===== src/rtl/pipereg_chain.sv =====
// Elastic valid/ready pipeline of STAGES register slots with bubble collapse, hold and flush.
// Define PIPEREG_CHAIN_STATS_EN to add the saturating stall_cnt output.
module pipereg_chain #(
  parameter int unsigned N      = 32,
  parameter int unsigned STAGES = 3,
  localparam int unsigned CW    = $clog2(STAGES + 1)
) (
  input  logic          clk,
  input  logic          reset,
  input  logic          flush,
  input  logic          hold,
  input  logic          in_valid,
  output logic          in_ready,
  input  logic [N-1:0]  in,
  output logic          out_valid,
  input  logic          out_ready,
  output logic [N-1:0]  out,
  output logic [CW-1:0] count
`ifdef PIPEREG_CHAIN_STATS_EN
  ,
  output logic [15:0]   stall_cnt
`endif
);

  logic [STAGES-1:0] valid_q, valid_d, adv;
  logic [N-1:0]      data_q [STAGES];
  logic [N-1:0]      data_d [STAGES];
  logic [CW-1:0]     count_q, count_d;
  logic              room0;
  logic              in_acc;

  assign out_valid = valid_q[STAGES-1] && !hold;
  assign out       = data_q[STAGES-1];
  assign count     = count_q;

  // Advance decisions ripple from the output side so a full chain can move as one.
  always_comb begin
    logic room;
    room = out_ready && !hold;
    adv  = '0;
    for (int k = int'(STAGES) - 1; k >= 0; k--) begin
      adv[k] = valid_q[k] && room;
      room   = !valid_q[k] || adv[k];
    end
    room0 = room;
  end

  assign in_ready = !reset && !hold && !flush && room0;
  assign in_acc   = in_valid && in_ready;

  always_comb begin
    valid_d = valid_q;
    data_d  = data_q;
    count_d = '0;
    if (flush) begin
      valid_d = '0;
      for (int k = 0; k < int'(STAGES); k++) data_d[k] = '0;
    end else if (!hold) begin
      valid_d = valid_q & ~adv;
      if (in_acc) begin
        valid_d[0] = 1'b1;
        data_d[0]  = in;
      end
      for (int k = 1; k < int'(STAGES); k++) begin
        if (adv[k-1]) begin
          valid_d[k] = 1'b1;
          data_d[k]  = data_q[k-1];
        end
      end
    end
    for (int k = 0; k < int'(STAGES); k++) count_d = count_d + CW'(valid_d[k]);
  end

  always_ff @(posedge clk) begin
    if (reset) begin
      valid_q <= '0;
      count_q <= '0;
      for (int k = 0; k < int'(STAGES); k++) data_q[k] <= '0;
    end else begin
      valid_q <= valid_d;
      count_q <= count_d;
      data_q  <= data_d;
    end
  end

`ifdef PIPEREG_CHAIN_STATS_EN
  // Cycles where a word waits on the output for a non-ready downstream.
  logic [15:0] stall_q, stall_d;

  always_comb begin
    stall_d = stall_q;
    if (valid_q[STAGES-1] && !hold && !out_ready && stall_q != 16'hFFFF)
      stall_d = stall_q + 16'd1;
  end

  always_ff @(posedge clk) begin
    if (reset) stall_q <= '0;
    else       stall_q <= stall_d;
  end

  assign stall_cnt = stall_q;
`else
  // No stall statistics in this build.
`endif

endmodule


===== config.mk =====
export PLATFORM = ihp-sg13g2
export DESIGN_NAME = pipereg_chain
export DESIGN_NICKNAME = d
export VERILOG_FILES = /design/src/rtl/pipereg_chain.sv
export SDC_FILE = /design/constraint.sdc
export NUM_CORES = 1
export LEC_CHECK = 0
export ABC_AREA = 1
export CAP_MARGIN = 10
export CELL_PAD_IN_SITES_DETAIL_PLACEMENT = 1
export CELL_PAD_IN_SITES_GLOBAL_PLACEMENT = 1
export CORE_AREA = 20 20 177 141
export CTS_CLUSTER_SIZE = 4
export DETAILED_ROUTE_END_ITERATION = 12
export DIE_AREA = 0 0 197 161
export DONT_BUFFER_PORTS = 1
export PLACE_DENSITY_LB_ADDON = 0.15
export SYNTH_ARGS = -nofsm -noshare
export SYNTH_HDL_FRONTEND = slang
export SYNTH_SLANG_ARGS = --single-unit

===== constraint.sdc =====
create_clock -name clk -period 1.02 [get_ports clk]
set_clock_uncertainty 0.2 [all_clocks]
set_input_delay 0.102 -clock clk [delete_from_list [all_inputs] [get_ports clk]]
set_output_delay 0.102 -clock clk [all_outputs]
set_load 0.005 [all_outputs]

==> out/summary.md <==
Total power for the finished layout comes to 9.409 mW. The height of the die works out to 161 um. By area the synthesized netlist is led by sg13g2_dfrbpq_1 62%, sg13g2_a21oi_1 11%, sg13g2_o21ai_1 11%. CTS placed an instance of sg13g2_buf_8 at the clock tree root. The clock passes through at most 2 buffers. The total routing resource utilization after global routing is 0.06764, and the average instance area after synthesis is 17.48 um^2.

The area growth from synthesis to layout is 44.88%. For the pin with the worst max-slew slack, the measured transition is 186.6 ps. The routed layout has 3,395 vias. The delay of the slowest cell on the worst path was 190 ps.

During tapcell insertion the tool placed 0 well taps. The number of port buffers came out at 0. Once detail routing completed, the nets flagged for antenna violations numbered 0.

The via count normalized by instance count is 5.098. The final routed wire length divided by cell count is 24.17 um, and the CTS H-tree depth is 4. The kind of cell adding the most delay to the critical path is simple AND/OR/NAND/NOR gates.

For the post-synthesis instance total, the log shows 459. The worst setup path is captured at a flip-flop. The number of synthesis warnings came out at 1. Setup repair after global routing could not meet its margin everywhere.

Via count of the first global-routing pass: 3,648. Top fanout value on the critical path: 3. The die covers 31,720 um^2.

The first global-routing pass estimated 24.47 mm of wire. The effective utilization at floorplan is 0.4377. TritonCTS built the clock tree. The run gives 0 as the number of max-slew violations in the final report.

The worst hold-check path type was in -> reg. The share of the synthesized area in the top cell type is 0.6165. The DRC violations left is 0, and the sequential fraction of the synthesis area is 0.6165. The critical path buffer and inverter count is 2.

The final layout contains 691 nets. The tools report the initial antenna violation count as 0. For the final sum of negative setup slack, the log shows -17,470 ps.

The total overflow left after global routing is 0. The floorplan step set the die width to 197 um. For this run, the detailed router's first-pass iteration total came to 4.

The post-synthesis cell type count was 21; the number of maximum-capacitance constraint violations was 0. The logs give 290 ps for the clock latency of the later-clocked register in the worst-skew pair and 0.7577 GHz for the top achievable clock speed. The final-report setup violation count is 102, and the post-route clock period utilization is 1.294. The worst hold slack came out at -115.0 ps. Entering global routing, the biggest net connects 17 pins.

Sum of routed wire segments on Metal2: 9.592 mm. Routability-driven placement finished with a final weighted congestion of 0.5114. The run gives 0.9256 as the worst-case headroom to the max-slew limit. Walking the worst path, the cells encountered are nand4_1 -> nand3_1 -> buf_2 -> nand3_1 -> buf_1 -> nand2_2 -> nand2b_2 -> nor2b_1.

STA classifies the critical path startpoint as a flip-flop. The tools report the HPWL after detailed placement as 11.45 mm. The total wirelength of the detailed-routed design was 16.10 mm. For this design, the slowest cell found on the critical path is sg13g2_dfrbpq_2. Power spread over the standard cell area amounts to 809.3 nW/um^2.

The tree built by TritonCTS fans out to 101 sinks. sg13g2_dfrbpq_1 takes more of the synthesized area than any other cell. The cell that appears most often on the critical path is sg13g2_nand3_1.

The total length of routed Metal4 wires was 68 um. The register clock-pin slew on the reported worst setup and hold paths came out at 30 ps. Summing every instance area after synthesis gives 8025 um^2. The tools report the count of endpoints failing hold in the final timing report as 12.

STA puts the critical path data required time at 1000 ps. 0 antenna diodes ended up in the layout. The ratio of cells with drive above 1 in the final layout works out to 0.1757.

The type of the worst setup path was reg -> reg. The critical path data arrival time was 1300 ps; the number of max-fanout violations in the final report was 1. The run gives 17 as the CTS buffer count. The floorplan has 31 rows. The final reports fail on hold timing, fanout limit, setup timing. VDD sags by at most 11.00 mV. The run gives 6.435 mm as the Metal3 wirelength from detailed routing. Subtracting the final worst setup slack from the clock period gives 1320 ps. For this design the top-level I/O count stands at 74. The run finished, with violations left.

After the first detailed-routing iteration, the DRC count stood at 109. Counting flops and latches in the post-synthesis netlist gives 101. The core region is 18,340 um^2.

For the worst setup slack after layout, the log shows -299.8 ps. Summed over all cells, the static leakage comes to 455.6 nW.
-- report_power, final --
group	total, mW	switching [mW]	internal [mW]
clock	3.62	1.20	2.42
sequential	5.40	0.00732	5.39
combinational	0.389	0.183	0.206
-- synth_stat cells --
library cell / n
sg13g2_nand2_1: 9
sg13g2_o21ai_1: 97
sg13g2_nor2b_1: 4
sg13g2_dfrbpq_1: 101
sg13g2_nand2b_1: 2
sg13g2_buf_16: 3
sg13g2_buf_1: 43
sg13g2_inv_2: 5
sg13g2_tiehi: 1
sg13g2_nor2_1: 1
sg13g2_nand2_2: 5
sg13g2_nand3_1: 4
sg13g2_buf_2: 12
sg13g2_a21oi_1: 98
sg13g2_buf_4: 3
sg13g2_inv_1: 65
sg13g2_nand2b_2: 1
sg13g2_and2_1: 1
sg13g2_nor2_2: 1
sg13g2_nand4_1: 1
sg13g2_buf_8: 2
-- final cells by class --
cell class                      instances  area, um^2
Tie cell                              101       733.0
Clock buffer                           21       778.4
Timing Repair Buffer                  138        2593
Fill cell                            1106        6710
Multi-Input combinational cell        224        2114
Clock inverter                         11       59.88
Inverter                               70       397.4
Sequential cell                       101        4952
-- cells in the final DEF, fill, tap and decap left out, types with 9 or more instances in the layout --
cell                  Yosys  final
sg13g2_dlygate4sd3_1      0     37
sg13g2_buf_16             3     31
sg13g2_buf_8              2     40
sg13g2_a21oi_1           98     89
sg13g2_inv_1             65     76
sg13g2_a21oi_2            0      9
sg13g2_buf_1             43     37
sg13g2_o21ai_1           97     97
sg13g2_nand2_2            5     11
sg13g2_buf_2             12     10
sg13g2_tiehi              1    101
sg13g2_dfrbpq_1         101     99
-- cells by family after synthesis --
logic type,share of synthesized area
flops,0.6165
other cells,0.0009044
buf+inv,0.1293
compound gates,0.2204
simple gates,0.03278
-- metrics by stage --
step / cells / hold WS [ps] / setup slack, ps / util / instance area (um^2)
2_1_floorplan: 559 / -33.51 / -30.68 / - / 8787
3_3_place_gp: 573 / -24.12 / -168.6 / 0.5019 / 9203
3_5_place_dp: 573 / -22.53 / -230.8 / 0.5019 / 9203
4_1_cts: 658 / -132.1 / -193.0 / 0.6214 / 11390
5_1_grt: 666 / -114.3 / -390.2 / 0.6341 / 11630
6_report: 666 / -115.0 / -299.8 / 0.6341 / 11630
-- sequential cells by signal, indices dropped and copies added, names as in the netlist --
register  flops
data_q       64
count         2
valid_q       3
out          32
-- tightest hold or removal path, delay by kind of cell --
family | cells | cell delay [ps]
simple gates | 4 | 240
-- path summary, 6_finish.rpt --
kind,from,depth (start not counted),slack (ps),end
max,valid_q[2],8,-300,count[0]
min reg2reg,data_q[88],2,90,data_q[88]
max reg2reg,valid_q[2],8,-300,count[0]
min,hold,4,-120,valid_q[2]
-- what timing repair did --
action / in CTS / in global routing
endpoints found under the hold margin: 46 / 12
pin swaps: 8 / 12
setup buffers: 47 / 14
setup endpoints to repair: 102 / 102
resized for setup: 65 / 24
hold buffers: 37 / 1
-- layer usage --
| metal | track usage | share of wire | vias to the layer above |
|---|---|---|---|
| Metal1 | - | - | 1875 |
| Metal2 | 0.1792 | 0.60 | 1504 |
| Metal3 | 0.1007 | 0.40 | 16 |
| Metal4 | 0 | 0.0042 | 0 |
| Metal5 | 0 | 0 | - |
Note: power is estimated with default switching activity, not from simulation.
